--- src/rtl/sad_search_if.sv ---
// Handshake bundle between the SAD search controller, the SAD datapath and
// the min-SAD register. The controller uses the slave view.
interface sad_search_if;
  logic        start;
  logic        abort;
  logic        sad_start;
  logic [7:0]  sad_row;
  logic [7:0]  sad_column;
  logic        sad_valid;
  logic [31:0] sad_in;
  logic [31:0] cand_sad;
  logic [7:0]  cand_row;
  logic [7:0]  cand_column;
  logic        reg_rst;
  logic [31:0] min_sad_in;
  logic [7:0]  min_row_in;
  logic [7:0]  min_column_in;
  logic        busy;
  logic        done;
  logic [31:0] best_sad;
  logic [7:0]  best_row;
  logic [7:0]  best_column;

  modport slave (
    input  start, abort, sad_valid, sad_in, min_sad_in, min_row_in, min_column_in,
    output sad_start, sad_row, sad_column, cand_sad, cand_row, cand_column,
           reg_rst, busy, done, best_sad, best_row, best_column
  );

  modport master (
    output start, abort, sad_valid, sad_in, min_sad_in, min_row_in, min_column_in,
    input  sad_start, sad_row, sad_column, cand_sad, cand_row, cand_column,
           reg_rst, busy, done, best_sad, best_row, best_column
  );
endinterface

--- src/rtl/sad_search_controller.sv ---
// Full-search motion-estimation sequencer: walks every candidate of the search
// window through the SAD datapath and latches the minimum from the min-SAD register.
module sad_search_controller #(
  parameter int NUM_ROWS = 16,
  parameter int NUM_COLS = 16
) (
  input logic         clk,
  input logic         rst,
  sad_search_if.slave bus
);

  localparam logic [7:0] LAST_ROW = 8'(NUM_ROWS - 1);
  localparam logic [7:0] LAST_COL = 8'(NUM_COLS - 1);

  typedef enum logic [2:0] {
    S_IDLE,
    S_CLEAR,
    S_ISSUE,
    S_WAIT,
    S_DRAIN,
    S_DONE
  } state_t;

  state_t      state_reg;
  logic [7:0]  row_reg;
  logic [7:0]  col_reg;
  logic        sad_start_reg;
  logic        reg_rst_reg;
  logic        busy_reg;
  logic        done_reg;
  logic [31:0] best_sad_reg;
  logic [7:0]  best_row_reg;
  logic [7:0]  best_col_reg;

  logic accept;
  logic last_cand;

  // Abort outranks a simultaneous result so the register never sees a partial search.
  assign accept    = (state_reg == S_WAIT) && bus.sad_valid && !bus.abort;
  assign last_cand = (row_reg == LAST_ROW) && (col_reg == LAST_COL);

  always_ff @(posedge clk or posedge rst) begin
    if (rst) begin
      state_reg     <= S_IDLE;
      row_reg       <= 8'd0;
      col_reg       <= 8'd0;
      sad_start_reg <= 1'b0;
      reg_rst_reg   <= 1'b1;
      busy_reg      <= 1'b0;
      done_reg      <= 1'b0;
      best_sad_reg  <= 32'd32767;
      best_row_reg  <= 8'd0;
      best_col_reg  <= 8'd0;
    end else begin
      sad_start_reg <= 1'b0;
      reg_rst_reg   <= 1'b0;
      done_reg      <= 1'b0;
      if (bus.abort && state_reg != S_IDLE) begin
        state_reg   <= S_IDLE;
        busy_reg    <= 1'b0;
        reg_rst_reg <= 1'b1;
        row_reg     <= 8'd0;
        col_reg     <= 8'd0;
      end else begin
        case (state_reg)
          S_IDLE: begin
            if (bus.start) begin
              state_reg   <= S_CLEAR;
              busy_reg    <= 1'b1;
              reg_rst_reg <= 1'b1;
              row_reg     <= 8'd0;
              col_reg     <= 8'd0;
            end
          end
          S_CLEAR: begin
            state_reg     <= S_ISSUE;
            sad_start_reg <= 1'b1;
          end
          S_ISSUE: begin
            state_reg <= S_WAIT;
          end
          S_WAIT: begin
            if (accept) begin
              if (last_cand) begin
                state_reg <= S_DRAIN;
              end else begin
                state_reg     <= S_ISSUE;
                sad_start_reg <= 1'b1;
                if (col_reg == LAST_COL) begin
                  col_reg <= 8'd0;
                  row_reg <= row_reg + 8'd1;
                end else begin
                  col_reg <= col_reg + 8'd1;
                end
              end
            end
          end
          S_DRAIN: begin
            // Register output now reflects the final candidate; latch it with Done.
            state_reg    <= S_DONE;
            done_reg     <= 1'b1;
            best_sad_reg <= bus.min_sad_in;
            best_row_reg <= bus.min_row_in;
            best_col_reg <= bus.min_column_in;
          end
          S_DONE: begin
            state_reg <= S_IDLE;
            busy_reg  <= 1'b0;
          end
          default: begin
            state_reg <= S_IDLE;
            busy_reg  <= 1'b0;
          end
        endcase
      end
    end
  end

  assign bus.sad_start   = sad_start_reg;
  assign bus.sad_row     = row_reg;
  assign bus.sad_column  = col_reg;
  assign bus.cand_sad    = accept ? bus.sad_in : 32'hFFFF_FFFF;
  assign bus.cand_row    = accept ? row_reg : 8'd0;
  assign bus.cand_column = accept ? col_reg : 8'd0;
  assign bus.reg_rst     = reg_rst_reg;
  assign bus.busy        = busy_reg;
  assign bus.done        = done_reg;
  assign bus.best_sad    = best_sad_reg;
  assign bus.best_row    = best_row_reg;
  assign bus.best_column = best_col_reg;

endmodule

--- src/flat_wrapper.sv ---
// flat-port wrapper written by rule: the top's interface ports become plain ports
module sad_search_controller_flat 
#(
  parameter int NUM_ROWS = 16,
  parameter int NUM_COLS = 16
)
  (clk, rst, bus_start, bus_abort, bus_sad_valid, bus_sad_in, bus_min_sad_in, bus_min_row_in, bus_min_column_in, bus_sad_start, bus_sad_row, bus_sad_column, bus_cand_sad, bus_cand_row, bus_cand_column, bus_reg_rst, bus_busy, bus_done, bus_best_sad, bus_best_row, bus_best_column);
  sad_search_if bus_i ();
  input logic clk;
  input logic rst;
  input wire logic [$bits(bus_i.start)-1:0] bus_start;
  input wire logic [$bits(bus_i.abort)-1:0] bus_abort;
  input wire logic [$bits(bus_i.sad_valid)-1:0] bus_sad_valid;
  input wire logic [$bits(bus_i.sad_in)-1:0] bus_sad_in;
  input wire logic [$bits(bus_i.min_sad_in)-1:0] bus_min_sad_in;
  input wire logic [$bits(bus_i.min_row_in)-1:0] bus_min_row_in;
  input wire logic [$bits(bus_i.min_column_in)-1:0] bus_min_column_in;
  output wire logic [$bits(bus_i.sad_start)-1:0] bus_sad_start;
  output wire logic [$bits(bus_i.sad_row)-1:0] bus_sad_row;
  output wire logic [$bits(bus_i.sad_column)-1:0] bus_sad_column;
  output wire logic [$bits(bus_i.cand_sad)-1:0] bus_cand_sad;
  output wire logic [$bits(bus_i.cand_row)-1:0] bus_cand_row;
  output wire logic [$bits(bus_i.cand_column)-1:0] bus_cand_column;
  output wire logic [$bits(bus_i.reg_rst)-1:0] bus_reg_rst;
  output wire logic [$bits(bus_i.busy)-1:0] bus_busy;
  output wire logic [$bits(bus_i.done)-1:0] bus_done;
  output wire logic [$bits(bus_i.best_sad)-1:0] bus_best_sad;
  output wire logic [$bits(bus_i.best_row)-1:0] bus_best_row;
  output wire logic [$bits(bus_i.best_column)-1:0] bus_best_column;
  assign bus_i.start = bus_start;
  assign bus_i.abort = bus_abort;
  assign bus_i.sad_valid = bus_sad_valid;
  assign bus_i.sad_in = bus_sad_in;
  assign bus_i.min_sad_in = bus_min_sad_in;
  assign bus_i.min_row_in = bus_min_row_in;
  assign bus_i.min_column_in = bus_min_column_in;
  assign bus_sad_start = bus_i.sad_start;
  assign bus_sad_row = bus_i.sad_row;
  assign bus_sad_column = bus_i.sad_column;
  assign bus_cand_sad = bus_i.cand_sad;
  assign bus_cand_row = bus_i.cand_row;
  assign bus_cand_column = bus_i.cand_column;
  assign bus_reg_rst = bus_i.reg_rst;
  assign bus_busy = bus_i.busy;
  assign bus_done = bus_i.done;
  assign bus_best_sad = bus_i.best_sad;
  assign bus_best_row = bus_i.best_row;
  assign bus_best_column = bus_i.best_column;
  sad_search_controller #(.NUM_ROWS(NUM_ROWS), .NUM_COLS(NUM_COLS)) u_core (.clk(clk), .rst(rst), .bus(bus_i));
endmodule
--- config.mk ---
export PLATFORM = asap7
export DESIGN_NAME = sad_search_controller_flat
export DESIGN_NICKNAME = d
export VERILOG_FILES = /design/src/rtl/sad_search_if.sv /design/src/rtl/sad_search_controller.sv /design/src/flat_wrapper.sv
export SDC_FILE = /design/constraint.sdc
export NUM_CORES = 1
export LEC_CHECK = 0
export BUFFER_PORTS_ARGS = -buffer_cell BUFx2_ASAP7_75t_R
export CORE_MARGIN = 2.5
export CORE_UTILIZATION = 50
export CORNER = TC
export DETAILED_ROUTE_END_ITERATION = 8
export GPL_ROUTABILITY_DRIVEN = 0
export PLACE_DENSITY = 0.86
export SYNTH_ARGS = -nofsm -noshare
export SYNTH_HDL_FRONTEND = slang
export SYNTH_SLANG_ARGS = --single-unit
--- constraint.sdc ---
# times in ps, capacitances in fF
create_clock -name clk -period 700 [get_ports clk]
set_input_delay 0 -clock clk [delete_from_list [all_inputs] [get_ports clk]]
set_output_delay 0 -clock clk [all_outputs]
set_load 0.5 [all_outputs]
=== Word level (Yosys, flattened, before mapping) ===
Cells that the tools add are included.

* Muxes and demuxes: 31
* Add/subtract/negate cells: 2
* Reductions and logical operators: 14
* Equal/unequal tests: 11
* Bitwise operators: 1

{| class="wikitable"
|+ Operator list
! operator !! count
|-
| 2-to-1 mux 8 bit || 11
|-
| 2-to-1 mux 32 bit || 1
|-
| one-hot mux 8 bit (2 select lines) || 2
|-
| adder 8 x 1 -> 8 bit (second input constant) || 2
|-
| == test 8 x 4 -> 1 bit (second input constant) || 2
|-
| one-hot mux 3 bit (5 select lines) || 1
|-
| 2-to-1 mux 3 bit || 4
|-
| 2-to-1 mux 1 bit || 10
|-
| == test 3 x 2 -> 1 bit (second input constant) || 2
|-
| inequality test 3 x 2 -> 1 bit (second input constant) || 2
|-
| inequality test 3 bit (second input constant) || 2
|-
| AND reduction 2 bit || 3
|-
| nonzero test 3 bit || 2
|-
| AND reduction 5 bit || 1
|-
| logical AND 1 bit || 4
|-
| one-hot mux 1 bit (2 select lines) || 2
|-
| AND reduction 4 bit || 1
|-
| OR reduction 4 bit || 1
|-
| == test 3 x 1 -> 1 bit (second input constant) || 1
|-
| == test 3 bit (second input constant) || 1
|-
| zero test 3 bit || 1
|-
| inequality test 2 x 1 -> 1 bit (second input constant) || 1
|-
| zero test 1 bit || 1
|-
| inverter 1 bit || 1
|}

* Input port bits: 85
* Output and inout bits: 116
* Flip-flop bits (word level): 71
* Word-level logic and storage cells: 69

=== Depth between registers and ports, before layout ===
Gate-level depths: netlist of run 1.

* Depth after elaboration: 6
* Depth in mapped cells: 7
* Mapped depth without buffers: 5

=== Worst setup path after synthesis of run 1 ===
Ideal clock, no wire load.

* Path type: flip-flop to flip-flop
* Start: register u_core.col_reg[0], in the netlist u_core.bus.sad_column[0]
* End: register u_core.row_reg[2], in the netlist u_core.bus.sad_row[2]
* Path buffers: 0
* Stages on the path, launching flop included: 6
* Setup slack: 378.9 ps
* Period minus slack after synthesis: 321.1 ps
* Data arrival time: 292.5 ps
* Setup time: 28.6 ps
* Required time: 671.4 ps
* Path through: DFFASRHQNx1 -> OR4x1 -> OR5x1 -> OR4x1 -> OA211x2 -> OAI21x1

* Longest elaborated chain between the ends: 4
* Elaborated cells on any way between the ends: 5
* Classes of those cells: eq/ne (3); reduce/logical (2)

{| class="wikitable"
|+ RTL lines
! element !! line !! text
|-
| from (decl) || sad_search_controller.sv:26 || <nowiki>logic [7:0] col_reg;</nowiki>
|-
| from (signal assigned) || sad_search_controller.sv:93 || <nowiki>col_reg <= col_reg + 8'd1;</nowiki>
|-
| == test 8 x 4 -> 1 bit (*) || sad_search_controller.sv:40, sad_search_controller.sv:89 ||
|-
| logical AND 1 bit || sad_search_controller.sv:40 || <nowiki>assign last_cand = (row_reg == LAST_ROW) && (col_reg == LAST_COL);</nowiki>
|-
| inequality test 3 bit (no line) || - ||
|-
| AND reduction 5 bit (no line) (*) || - ||
|-
| to (signal assigned) || sad_search_controller.sv:91 || <nowiki>row_reg <= row_reg + 8'd1;</nowiki>
|-
| to (decl) || sad_search_controller.sv:25 || <nowiki>logic [7:0] row_reg;</nowiki>
|}

Mark *: on every way between the ends. The rest lies on a longest branch, timed or not.
A chain may end at the register's enable or synchronous reset.

=== Worst setup path after layout of run 1 ===
* Start: register u_core.state_reg[1]
* End: register u_core.best_sad_reg[21], in the netlist u_core.bus.best_sad[21]

* Longest elaborated chain between the ends: 4
* Elaborated cells on any way between the ends: 5
* Classes of those cells: eq/ne (1); bitwise (1); reduce/logical (3)

{| class="wikitable"
|+ RTL lines
! element !! line !! text
|-
| from (decl) || sad_search_controller.sv:24 || <nowiki>state_t state_reg;</nowiki>
|-
| from (signal assigned) || sad_search_controller.sv:44 || <nowiki>state_reg <= S_IDLE;</nowiki>
|-
| from (signal assigned) || sad_search_controller.sv:59 || <nowiki>state_reg <= S_IDLE;</nowiki>
|-
| from (signal assigned) || sad_search_controller.sv:68 || <nowiki>state_reg <= S_CLEAR;</nowiki>
|-
| nonzero test 3 bit || sad_search_controller.sv:58 || <nowiki>if (bus.abort && state_reg != S_IDLE) begin</nowiki>
|-
| logical AND 1 bit || sad_search_controller.sv:58 ||
|-
| inverter 1 bit (no line) || - ||
|-
| AND reduction 2 bit (no line) (*) || - ||
|-
| to (signal assigned) || sad_search_controller.sv:102 || <nowiki>best_sad_reg <= bus.min_sad_in;</nowiki>
|-
| to (decl) || sad_search_controller.sv:31 || <nowiki>logic [31:0] best_sad_reg;</nowiki>
|}

Marks and branches as above.

==> metrics.log, run 1 <==
INFO  metric ant_nets = 0
INFO  metric m2Wirelength = 570 microns
INFO  metric min-delay-path-class = in2reg
INFO  metric vias_per_cell = about 6.5
INFO  metric clock-root-buffer = BUFx2_ASAP7_75t_R
INFO  metric route.detailed.drc = 0
INFO  metric synth-seq-cells = 71
INFO  metric fin_crit = roughly 420 ps
INFO  metric mappedNetlistArea = about 57 sq um
INFO  metric die_y = ~16 microns
INFO  metric antenna_cells = 0
INFO  metric yosysWarningCount = 1
INFO  metric track_usage = 10.19%
INFO  metric setup_repair_after_global_routing_missed_its_margin = no
INFO  metric fmax = 2374 MHz
INFO  metric stdcell_count = approximately 920
INFO  metric setup-violations-final = 0
INFO  metric floorplan.die.width = 15.64 microns
INFO  metric pin_count_of_the_biggest_net_entering_global_routing = 50
INFO  metric final_max_slew_viol_count = 0
INFO  metric syn2layout_area_growth = 54.64%
INFO  metric post-cts-setup-buffers = 0
INFO  metric maxCapViolCount = 0
INFO  metric most_common_library_cell_in_the_layout_ignoring_fill_and_taps = BUFx2_ASAP7_75t_R
INFO  metric leading_cell_types_in_the_layout_fill_and_taps_excluded = BUFx2_ASAP7_75t_R, INVx1_ASAP7_75t_R, DFFASRHQNx1_ASAP7_75t_R, TIEHIx1_ASAP7_75t_R
INFO  metric cp-endpoint = u_core.bus.best_sad[21]
INFO  metric clock_tree_from_tritoncts = built
INFO  metric synth_largest_area_cell = DFFASRHQNx1_ASAP7_75t_R
INFO  metric gate_count_after_technology_mapping = 427
INFO  metric setup_total_negative_slack = 0 ps
INFO  metric timing.final.hold_violations = 0
INFO  metric dr.first_iter.drc_count = 137
INFO  metric critical_path_class = reg2reg
INFO  metric cts_made_buffers = 9
INFO  metric finish.utilization = about four fifths
INFO  metric m4_wirelength = roughly 440 microns
INFO  metric route.vias.total = between 5,000 and 6,000
INFO  metric top_signal_layer_used = M5
INFO  metric status = complete, no violations
INFO  metric clockBufferDepth = 2
INFO  metric first_drt_pass_iteration_count = 4
INFO  metric ctsResizeCount = 0
INFO  metric crit-reg2reg-launch = u_core.state_reg[1]
INFO  metric ys_seq_area_share = a little under half
INFO  metric post_route_cells_drive_above_1_share = 58.39%
INFO  metric ir_worst_vdd = between 0.0015 and 0.002 V
INFO  metric timing.critical_path.from = u_core.state_reg[1]
INFO  metric period_utilization = about three fifths
INFO  metric worst_clock_skew = about 6.4 ps
INFO  metric power_density = 2942 nW/um^2
INFO  metric cpMostUsedCell = BUFx3_ASAP7_75t_R
INFO  metric clkSinkCount = ~70
INFO  metric fp.dieArea = 244.5 sq um
INFO  metric post-dp-hpwl = ~1400 microns
INFO  metric netlist_top_cells_area = DFFASRHQNx1_ASAP7_75t_R, OA21x2_ASAP7_75t_R, OR2x2_ASAP7_75t_R
INFO  metric fin_nets = a little over 900
INFO  metric critical_path_peak_fanout = 49
INFO  metric crit_required = 750 ps
INFO  metric worst-slew-pin-transition = approximately 220 ps
INFO  metric fillers = 480
INFO  metric crit_slowest_cell = DFFASRHQNx1_ASAP7_75t_R
INFO  metric synth_cell_type_count = 27
INFO  metric dpl.cell_count = 750
INFO  metric portBuffers = 200
INFO  metric wl_m3 = between 900 and 1000 microns
INFO  metric cts_max_level = 3
INFO  metric leakagePower = 0.07409 uW
INFO  metric worst_path_largest_cell_delay = just under 100 ps
INFO  metric reg2reg_slack = between 200 and 300 ps
INFO  metric worstSkewPairLatency = about 66 ps
INFO  metric grt-ovfl-total = 0
INFO  metric timing.rr.end = u_core.bus.best_sad[21]
INFO  metric core_region_area = 108.6 sq um
INFO  metric totalWireLength = between 2000 and 2500 microns
INFO  metric largest_register_ff_count = 32
INFO  metric critical_path_cell_by_cell = NAND2x1 > OR3x1 > BUFx3 > INVx1 > BUFx3 > OA21x2
INFO  metric synth_top_area_share = 47.58%
INFO  metric syn_avg_cell_area = 0.1325 sq um
INFO  metric worst_setup_hold_path_clk_slew = 38 ps
INFO  metric critPathCaptureType = flip-flop
INFO  metric first_global_vias = 5,664
INFO  metric relSlewSlack = between 30 and 40%
INFO  metric std_cell_rows = 38
INFO  metric initial_cell_density_of_the_core = 52.09%
INFO  metric r2r_cells = 6
INFO  metric grt_first_pass_wirelength = 3162 microns
INFO  metric num_io_pins = 201
INFO  metric critPathArrivalTime = around 470 ps
INFO  metric detail_route.wl_per_cell = about 2.3 microns
INFO  metric start_kind = flip-flop
## worst max-delay path: cells and delay by family (launching register included)
family                 cells  cell delay (ps)
buffers and inverters      3              191
DFF                        1               98
and+or+nand+nor            2               65
AOI/OAI and AO/OA          1               39
## report_power, final
| group | internal (uW) | switching [uW] | leakage [uW] |
|---|---|---|---|
| sequential | 99.0 | 6.22 | 0.0117 |
| clock | 22.3 | 45.5 | 0.00136 |
| combinational | 44.6 | 39.7 | 0.0610 |
## logic make-up (layout without fill, tap and decap cells)
family          after synthesis  count (layout)  synth area share (%)
other cells                   1              71               0.07732
buf+inv                     105             454                 9.536
simple gates                164             164                 26.16
compound gates               84              84                 16.13
fa+ha+maj                     1               1                0.2320
flops                        71              71                 47.58
xor+xnor                      1               1                0.2835
## repair_timing
item	in CTS	in global routing
hold buffers	154	2
hold endpoints to repair	87	3
setup endpoints to repair	0	0
## per-layer routing
metal	up-vias	track usage [%]
M3	658	19.82
M6	0	0
M2	3067	18.75
M1	2162	-
M7	-	0
M4	109	7.478
M5	0	4.211
## final cells by class
type | count | area, sq um | share of cell area (%)
Sequential cell | 71 | 26.91 | 30.77
Timing Repair Buffer | 360 | 26.30 | 30.07
Multi-Input combinational cell | 250 | 24.22 | 27.68
Inverter | 78 | 3.426 | 3.917
Tie cell | 71 | 3.106 | 3.550
Tap cell | 76 | 2.216 | 2.533
Clock buffer | 11 | 0.9040 | 1.033
Clock inverter | 5 | 0.3937 | 0.4500
## cell usage after synthesis
library cell,n
AND2x2_ASAP7_75t_R,9
AOI21x1_ASAP7_75t_R,3
AND3x1_ASAP7_75t_R,24
DFFASRHQNx1_ASAP7_75t_R,71
NAND2x1_ASAP7_75t_R,3
INVx1_ASAP7_75t_R,78
MAJx2_ASAP7_75t_R,1
AOI211x1_ASAP7_75t_R,2
OR3x1_ASAP7_75t_R,44
OR2x2_ASAP7_75t_R,51
NOR2x1_ASAP7_75t_R,8
OAI22x1_ASAP7_75t_R,3
OA31x2_ASAP7_75t_R,1
AO21x1_ASAP7_75t_R,12
TIEHIx1_ASAP7_75t_R,1
XNOR2x2_ASAP7_75t_R,1
AO32x1_ASAP7_75t_R,7
BUFx3_ASAP7_75t_R,1
OR5x1_ASAP7_75t_R,2
AO31x2_ASAP7_75t_R,1
NOR3x1_ASAP7_75t_R,1
OA21x2_ASAP7_75t_R,51
OA211x2_ASAP7_75t_R,2
BUFx2_ASAP7_75t_R,26
OAI21x1_ASAP7_75t_R,2
OR4x1_ASAP7_75t_R,14
AND4x1_ASAP7_75t_R,8
## worst min path at each step
stage | startpoint | end | slack (ps) | cells past startpoint
after floorplan | bus_start | u_core.bus.busy | 8 | 1
after global placement | bus_start | u_core.bus.reg_rst | 32 | 2
after detailed placement | bus_start | u_core.bus.busy | 33 | 2
after CTS | bus_min_row_in[1] | u_core.bus.best_row[1] | 0.2 | 5
after global routing | bus_min_row_in[1] | u_core.bus.best_row[1] | 0.2 | 5
final | bus_min_row_in[1] | u_core.bus.best_row[1] | 4 | 5
## stage by stage
step | setup slack (ps) | total power, uW | cell area [sq um] | hold slack, ps
CTS | 286.8 | 253.8 | 87.33 | 0.2077
global route | 259.2 | 266.1 | 87.48 | 0.2010
global placement | 303.1 | 177.3 | 74.81 | 32.02
finish | 278.7 | 257.4 | 87.48 | 4.255
detailed placement | 292.1 | 178.6 | 74.81 | 32.91
floorplan | 378.9 | 154.0 | 59.63 | 7.898
No activity file was read; power rests on OpenSTA's default activity.
==> run 2, diff against run 1 <==
--- a/config.mk
+++ b/config.mk
@@ -5,13 +5,14 @@
 export SDC_FILE = /design/constraint.sdc
 export NUM_CORES = 1
 export LEC_CHECK = 0
+export ABC_AREA = 1
 export BUFFER_PORTS_ARGS = -buffer_cell BUFx2_ASAP7_75t_R
 export CORE_MARGIN = 2.5
-export CORE_UTILIZATION = 50
+export CORE_UTILIZATION = 49
 export CORNER = TC
 export DETAILED_ROUTE_END_ITERATION = 8
 export GPL_ROUTABILITY_DRIVEN = 0
-export PLACE_DENSITY = 0.86
+export PLACE_DENSITY = 0.84
 export SYNTH_ARGS = -nofsm -noshare
 export SYNTH_HDL_FRONTEND = slang
 export SYNTH_SLANG_ARGS = --single-unit
==> constraint.sdc (replaced) <==
# times in ps, capacitances in fF
create_clock -name clk -period 440 [get_ports clk]
set_input_delay 0 -clock clk [delete_from_list [all_inputs] [get_ports clk]]
set_output_delay 0 -clock clk [all_outputs]
set_load 0.5 [all_outputs]
==> run 2 against run 1 <==
Net effect: clock skew decreased by 2.4 ps; critical path type is now reg2out; combinational power is 79% higher; critical path depth rose by 1; core utilization shrank 2.1 points; non-clock buffer count decreased by 4; largest cell class unchanged; die area grew 3.6%; first-iteration DRC count is 27% higher.
==> metrics.log, run 2 <==
INFO  metric status = complete, no violations
INFO  metric track_usage = under 10%
INFO  metric setup-violations-final = 0
INFO  metric clock_tree_from_tritoncts = built
INFO  metric stdcell_count = roughly 950
INFO  metric min_path_cells = 5
INFO  metric first_global_vias = between 5,000 and 6,000
INFO  metric synth-seq-cells = 71
INFO  metric clockBufferDepth = 2
INFO  metric most_common_library_cell_in_the_layout_ignoring_fill_and_taps = BUFx2_ASAP7_75t_R
INFO  metric critPathArrivalTime = around 360 ps
INFO  metric critical_path_class = reg2out
INFO  metric worst_setup_hold_path_clk_slew = about 25 ps
INFO  metric m4_wirelength = between 400 and 500 microns
INFO  metric leading_cell_type_by_number_of_instances_after_synthesis = INVx1_ASAP7_75t_R
INFO  metric critPathCaptureType = output pin
INFO  metric worstSkewPairLatency = roughly 64 ps
INFO  metric critical_path_peak_fanout = 34
INFO  metric m2Wirelength = slightly below 600 microns
INFO  metric die_y = around 16 microns
INFO  metric ys.flop_type = DFFASRHQNx1_ASAP7_75t_R
INFO  metric cts_made_buffers = 9
INFO  metric yosysWarningCount = 1
INFO  metric grt_first_pass_wirelength = roughly 3000 microns
INFO  metric initial_cell_density_of_the_core = 51.05%
INFO  metric dr.first_iter.drc_count = 174
INFO  metric crit_required = about 440 ps
INFO  metric setup_total_negative_slack = 0 ps
INFO  metric maxCapViolCount = 0
INFO  metric final-seq-area = around 27 sq um
INFO  metric fp.dieArea = 253.2 sq um
INFO  metric synth_top_area_share = a little under half
INFO  metric post-dp-hpwl = 1371 microns
INFO  metric totalWireLength = 1974 microns
INFO  metric netlist_top_cells_area = DFFASRHQNx1_ASAP7_75t_R, NOR2x1_ASAP7_75t_R, AO21x1_ASAP7_75t_R
INFO  metric portBuffers = 200
INFO  metric power_density = 4876 nW/um^2
INFO  metric period_utilization = 80.85%
INFO  metric first_drt_pass_iteration_count = 3
INFO  metric setup_repair_after_global_routing_missed_its_margin = no
INFO  metric post-cts-setup-buffers = 0
INFO  metric fin_crit = 355.7 ps
INFO  metric worst-slew-pin-transition = approximately 240 ps
INFO  metric pin_count_of_the_biggest_net_entering_global_routing = around 100
INFO  metric post_route_cells_drive_above_1_share = 46.69%
INFO  metric antenna_cells = 0
INFO  metric synth_largest_area_cell = DFFASRHQNx1_ASAP7_75t_R
INFO  metric fin_nets = between 900 and 1,000
INFO  metric largest_register_ff_count = 32
INFO  metric min-delay-path-class = in2reg
INFO  metric ir_worst_vdd = 0.002859 V
INFO  metric ys_seq_area_share = roughly 46%
INFO  metric vias_per_cell = between 6 and 7
INFO  metric std_cell_rows = 39
INFO  metric wl_m3 = approximately 870 microns
INFO  metric clock-root-buffer = BUFx4_ASAP7_75t_R
INFO  metric finish.utilization = between 70% and 80%
INFO  metric route.vias.total = a little under 6,000
INFO  metric final_area = between 80 and 90 sq um
INFO  metric route.detailed.drc = 0
INFO  metric leading_cell_types_in_the_layout_fill_and_taps_excluded = BUFx2_ASAP7_75t_R, INVx1_ASAP7_75t_R, DFFASRHQNx1_ASAP7_75t_R, TIEHIx1_ASAP7_75t_R, NOR2x1_ASAP7_75t_R
INFO  metric synth_cell_type_count = 25
INFO  metric dpl.cell_count = around 790
INFO  metric synth_async_sr_flop_share = 100.0%
INFO  metric floorplan.die.width = roughly 16 microns
INFO  metric relSlewSlack = 25.70%
INFO  metric grt-ovfl-total = 0
INFO  metric worst_clock_skew = between 4 and 5 ps
INFO  metric fillers = about 480
INFO  metric leakagePower = 0.08229 uW
INFO  metric core_region_area = 114.3 sq um
INFO  metric timing.final.hold_violations = 0
INFO  metric r2r_cells = 8
INFO  metric multiInputGateArea = roughly 26 sq um
INFO  metric syn_avg_cell_area = about 0.13 sq um
INFO  metric report.power.total = 437.5 uW
INFO  metric cts_max_level = 3
INFO  metric synth_top_cells_by_count = INVx1_ASAP7_75t_R, DFFASRHQNx1_ASAP7_75t_R, NOR2x1_ASAP7_75t_R, AO21x1_ASAP7_75t_R, NAND2x1_ASAP7_75t_R
INFO  metric gate_count_after_technology_mapping = 455
INFO  metric final_max_slew_viol_count = 0
INFO  metric clkSinkCount = 71
INFO  metric placedInstanceArea = approximately 77 sq um
INFO  metric mappedNetlistArea = 58.35 sq um
INFO  metric ant_nets = 0
INFO  metric syn2layout_area_growth = 53.77%
INFO  metric start_kind = flip-flop
INFO  metric num_io_pins = 201
INFO  metric detail_route.wl_per_cell = 2.069 microns
INFO  metric fmax = about 2800 MHz
==> run 2: kinds of logic after synthesis <==
kind of cell	synth area share [%]
AOI/OAI and AO/OA	14.69
DFF	46.13
and+or+nand+nor	29.66
other	0.07496
buffers and inverters	8.896
xor gates and xnor gates	0.5497
==> run 2: final cells by class <==
class                      count  area share [%]
clock inverter                 5          0.4550
timing repair buffer         356           29.05
sequential                    71           30.00
multi-input combinational    281           29.20
clock buffer                  10           1.219
tap                           78           2.535
tie                           71           3.461
inverter                      82           4.079
==> run 2: per-stage QoR <==
step / setup slack, ps / hold slack [ps]
CTS: 91.30 / 3.363
detailed placement: 106.9 / 24.86
floorplan: 142.5 / 6.302
global placement: 116.4 / 24.70
global route: 74.27 / 1.662
finish: 84.28 / 3.890
==> run 2: what timing repair did <==
action                                  CTS  global route
endpoints found under the setup margin    0             0
endpoints found under the hold margin    85             0
gates resized for setup                   0             0
hold buffers                            152             0
==> run 2: final timing paths <==
| check | start | end | slack [ps] |
|---|---|---|---|
| setup / recovery | u_core.state_reg[2] | bus_cand_sad[19] | 84 |
| hold / removal | bus_min_sad_in[11] | u_core.bus.best_sad[11] | 4 |
| setup reg to reg | u_core.state_reg[2] | u_core.bus.sad_row[2] | 104 |
| hold reg to reg | u_core.bus.sad_column[3] | u_core.bus.sad_column[3] | 80 |
| max in group asynchronous | rst | u_core.bus.sad_column[3] | 311 |
| min in group asynchronous | rst | u_core.bus.best_column[4] | 6 |
==> run 2: worst max-delay path, cell delays in order (launching register included) <==
cell and delay [ps]:
DFFASRHQNx1_ASAP7_75t_R 95, INVx4_ASAP7_75t_R 17, NOR2x2_ASAP7_75t_R 19, AND2x4_ASAP7_75t_R 30
INVx1_ASAP7_75t_R 14, BUFx3_ASAP7_75t_R 44, OR3x1_ASAP7_75t_R 42, BUFx2_ASAP7_75t_R 21
==> run 2: metal layers <==
metal  global-route usage (%)  vias up  part of all wire [%]
M7                          0        -                     0
M6                          0        0                     0
M5                      2.295        0                   4.1
M4                      9.145       76                    22
M3                      17.21      529                    44
M2                      17.46     3002                    29
M1                          -     2174                     -
==> run 2: where the power goes <==
group	internal [uW]	switching (uW)	total, uW
logic	55.4	95.2	151
clock network	49.6	70.7	120
registers	160	6.63	167
total	265	173	438
==> run 3, diff against run 2 <==
--- a/config.mk
+++ b/config.mk
@@ -5,14 +5,14 @@
 export SDC_FILE = /design/constraint.sdc
 export NUM_CORES = 1
 export LEC_CHECK = 0
-export ABC_AREA = 1
+export ABC_AREA = 0
 export BUFFER_PORTS_ARGS = -buffer_cell BUFx2_ASAP7_75t_R
 export CORE_MARGIN = 2.5
-export CORE_UTILIZATION = 49
+export CORE_UTILIZATION = 44
 export CORNER = TC
 export DETAILED_ROUTE_END_ITERATION = 8
 export GPL_ROUTABILITY_DRIVEN = 0
-export PLACE_DENSITY = 0.84
+export PLACE_DENSITY = 0.8
 export SYNTH_ARGS = -nofsm -noshare
 export SYNTH_HDL_FRONTEND = slang
 export SYNTH_SLANG_ARGS = --single-unit
==> constraint.sdc (replaced) <==
# times in ps, capacitances in fF
create_clock -name clk -period 325 [get_ports clk]
set_input_delay 0 -clock clk [delete_from_list [all_inputs] [get_ports clk]]
set_output_delay 0 -clock clk [all_outputs]
set_load 0.5 [all_outputs]
==> run 3 against run 2 <==
Net effect: hold slack worse by 0.25 ps; wire length is 2.4% lower; register-to-register slack worse by 94 ps; die area is 5.4% higher.
==> metrics.log, run 3 (same netlist as run 1, synthesis figures left out) <==
INFO  metric std_cell_rows = around 40
INFO  metric fin_crit = between 300 and 400 ps
INFO  metric track_usage = under 10%
INFO  metric crit_required = around 330 ps
INFO  metric r2r_cells = 6
INFO  metric min_path_cells = 4
INFO  metric final_max_slew_viol_count = 0
INFO  metric largest_register_ff_count = 32
INFO  metric leading_cell_types_in_the_layout_fill_and_taps_excluded = BUFx2_ASAP7_75t_R, INVx1_ASAP7_75t_R, DFFASRHQNx1_ASAP7_75t_R, TIEHIx1_ASAP7_75t_R
INFO  metric critical_path_class = reg2out
INFO  metric clock-root-buffer = BUFx4_ASAP7_75t_R
INFO  metric reg2reg_slack = approximately 10 ps
INFO  metric totalWireLength = between 1500 and 2000 microns
INFO  metric clock_tree_from_tritoncts = built
INFO  metric antenna_cells = 0
INFO  metric crit_family = buffers and inverters
INFO  metric ir_worst_vdd = 0.004938 V
INFO  metric top_signal_layer_used = M5
INFO  metric ctsResizeCount = 0
INFO  metric placedInstanceArea = 76.30 sq um
INFO  metric status = complete, no violations
INFO  metric fillers = 602
INFO  metric crit-reg2reg-launch = u_core.state_reg[2]
INFO  metric floorplan.die.width = 16.34 microns
INFO  metric initial_cell_density_of_the_core = between 40% and 50%
INFO  metric fin_nets = ~890
INFO  metric post-place-ws = 16.33 ps
INFO  metric final_critical_path_setup_slack = between 8 and 9 ps
INFO  metric grt_first_pass_wirelength = 2901 microns
INFO  metric first_drt_pass_iteration_count = 4
INFO  metric post-dp-hpwl = approximately 1400 microns
INFO  metric die_y = ~16 microns
INFO  metric path_depth = 5
INFO  metric vias_per_cell = about 6.2
INFO  metric critPathArrivalTime = 316 ps
INFO  metric m4_wirelength = ~380 microns
INFO  metric crit_slowest_cell = DFFASRHQNx1_ASAP7_75t_R
INFO  metric grt-ovfl-total = 0
INFO  metric cp.buffers_inverters = 3
INFO  metric critical_path_cell_by_cell = INVx1 > OR4x1 > BUFx6f > OR3x1 > BUFx2
INFO  metric maxCapViolCount = 0
INFO  metric start_kind = flip-flop
INFO  metric m2Wirelength = slightly below 600 microns
INFO  metric fmax = approximately 3200 MHz
INFO  metric worst_path_largest_cell_delay = about 74 ps
INFO  metric wl_m3 = about 840 microns
INFO  metric period_utilization = 97.29%
INFO  metric most_common_library_cell_in_the_layout_ignoring_fill_and_taps = BUFx2_ASAP7_75t_R
INFO  metric route.detailed.drc = 0
INFO  metric min-delay-path-class = in2reg
INFO  metric timing.final.hold_violations = 0
INFO  metric setup-violations-final = 0
INFO  metric num_io_pins = 201
INFO  metric critical_path_peak_fanout = 40
INFO  metric post_route_cells_drive_above_1_share = between 50% and 60%
INFO  metric final_area = 85.88 sq um
INFO  metric worst_setup_hold_path_clk_slew = between 20 and 25 ps
INFO  metric hold-path-endpoint = u_core.state_reg[0]
INFO  metric leakagePower = between 0.07 and 0.08 uW
INFO  metric route.vias.total = ~5,600
INFO  metric worstSkewPairLatency = roughly 62 ps
INFO  metric ant_nets = 0
INFO  metric fp.dieArea = about 270 sq um
INFO  metric syn2layout_area_growth = 51.81%
INFO  metric cts_made_buffers = 9
INFO  metric critPathCaptureType = output pin
INFO  metric worst-slew-pin-transition = 121.8 ps
INFO  metric relSlewSlack = about 62%
INFO  metric first_global_vias = about 5,400
INFO  metric worst_clock_skew = 4.544 ps
INFO  metric clkSinkCount = about 70
INFO  metric detail_route.wl_per_cell = 2.154 microns
INFO  metric clockBufferDepth = 2
INFO  metric timing.hold.worst.start = bus_abort
INFO  metric power_density = around 6700 nW/um^2
INFO  metric cts_max_level = 3
INFO  metric core_region_area = roughly 120 sq um
INFO  metric timing.rr.end = u_core.bus.best_row[6]
INFO  metric pin_count_of_the_biggest_net_entering_global_routing = between 40 and 50
INFO  metric portBuffers = 200
INFO  metric dr.first_iter.drc_count = between 100 and 150
INFO  metric finish.utilization = just under 70%
-- run 3: cell type report --
| class | count | area [sq um] | share of cell area (%) |
|---|---|---|---|
| clock buffers | 14 | 1.414 | 1.647 |
| clock inverters | 2 | 0.1750 | 0.2037 |
| inverters | 78 | 3.426 | 3.990 |
| multi-input cells | 250 | 24.22 | 28.20 |
| flip-flops and latches | 71 | 26.91 | 31.34 |
| well taps | 82 | 2.391 | 2.784 |
| tie cells | 71 | 3.106 | 3.616 |
| repair buffers | 326 | 24.23 | 28.22 |
-- run 3: worst max-delay path by stage --
stage                        startpoint                    end  slack, ps
4_1_cts             u_core.state_reg[2]       bus_cand_sad[10]          2
3_3_place_gp   u_core.bus.sad_column[3]  u_core.bus.sad_row[2]         18
5_1_grt             u_core.state_reg[2]       bus_cand_sad[14]         -2
3_5_place_dp   u_core.bus.sad_column[3]  u_core.bus.sad_row[2]         16
2_1_floorplan  u_core.bus.sad_column[0]  u_core.bus.sad_row[2]          4
6_report            u_core.state_reg[2]       bus_cand_sad[10]          9
-- run 3: layer usage --
metal  vias up  global-route usage, %
M1        2094                      -
M2        2901                  16.18
M3         495                  15.92
M4          92                  7.146
M5           0                  2.971
M6           0                      0
M7           -                      0
-- run 3: power by group --
group / internal [uW] / switching, uW / total [uW]
logic: 98.9 / 86.4 / 185
clock network: 77.6 / 87.2 / 165
registers: 214 / 10.2 / 225
total: 391 / 184 / 575
-- run 3: metrics by stage --
stage	total power, uW	hold slack (ps)	TNS (ps)	cells
final	574.8	3.635	0	894
after global routing	598.1	2.901	-7.201	894
after CTS	577.5	1.615	0	891
after detailed placement	389.7	33.21	0	769
after global placement	387.1	32.80	0	769
after floorplan	331.7	7.898	0	497
-- run 3: timing repair --
action | 4_1_cts | 5_1_grt
endpoints found under the hold margin | 78 | 0
hold buffers | 106 | 0
setup buffers | 0 | 3
endpoints found under the setup margin | 0 | 32
-- run 3: worst register-to-register path, stage delays in order (launching register included) --
cell                     delay, ps
DFFASRHQNx1_ASAP7_75t_R         76
BUFx3_ASAP7_75t_R               29
BUFx3_ASAP7_75t_R               21
OR3x1_ASAP7_75t_R               55
INVx1_ASAP7_75t_R               31
BUFx6f_ASAP7_75t_R              33
OA21x2_ASAP7_75t_R              52
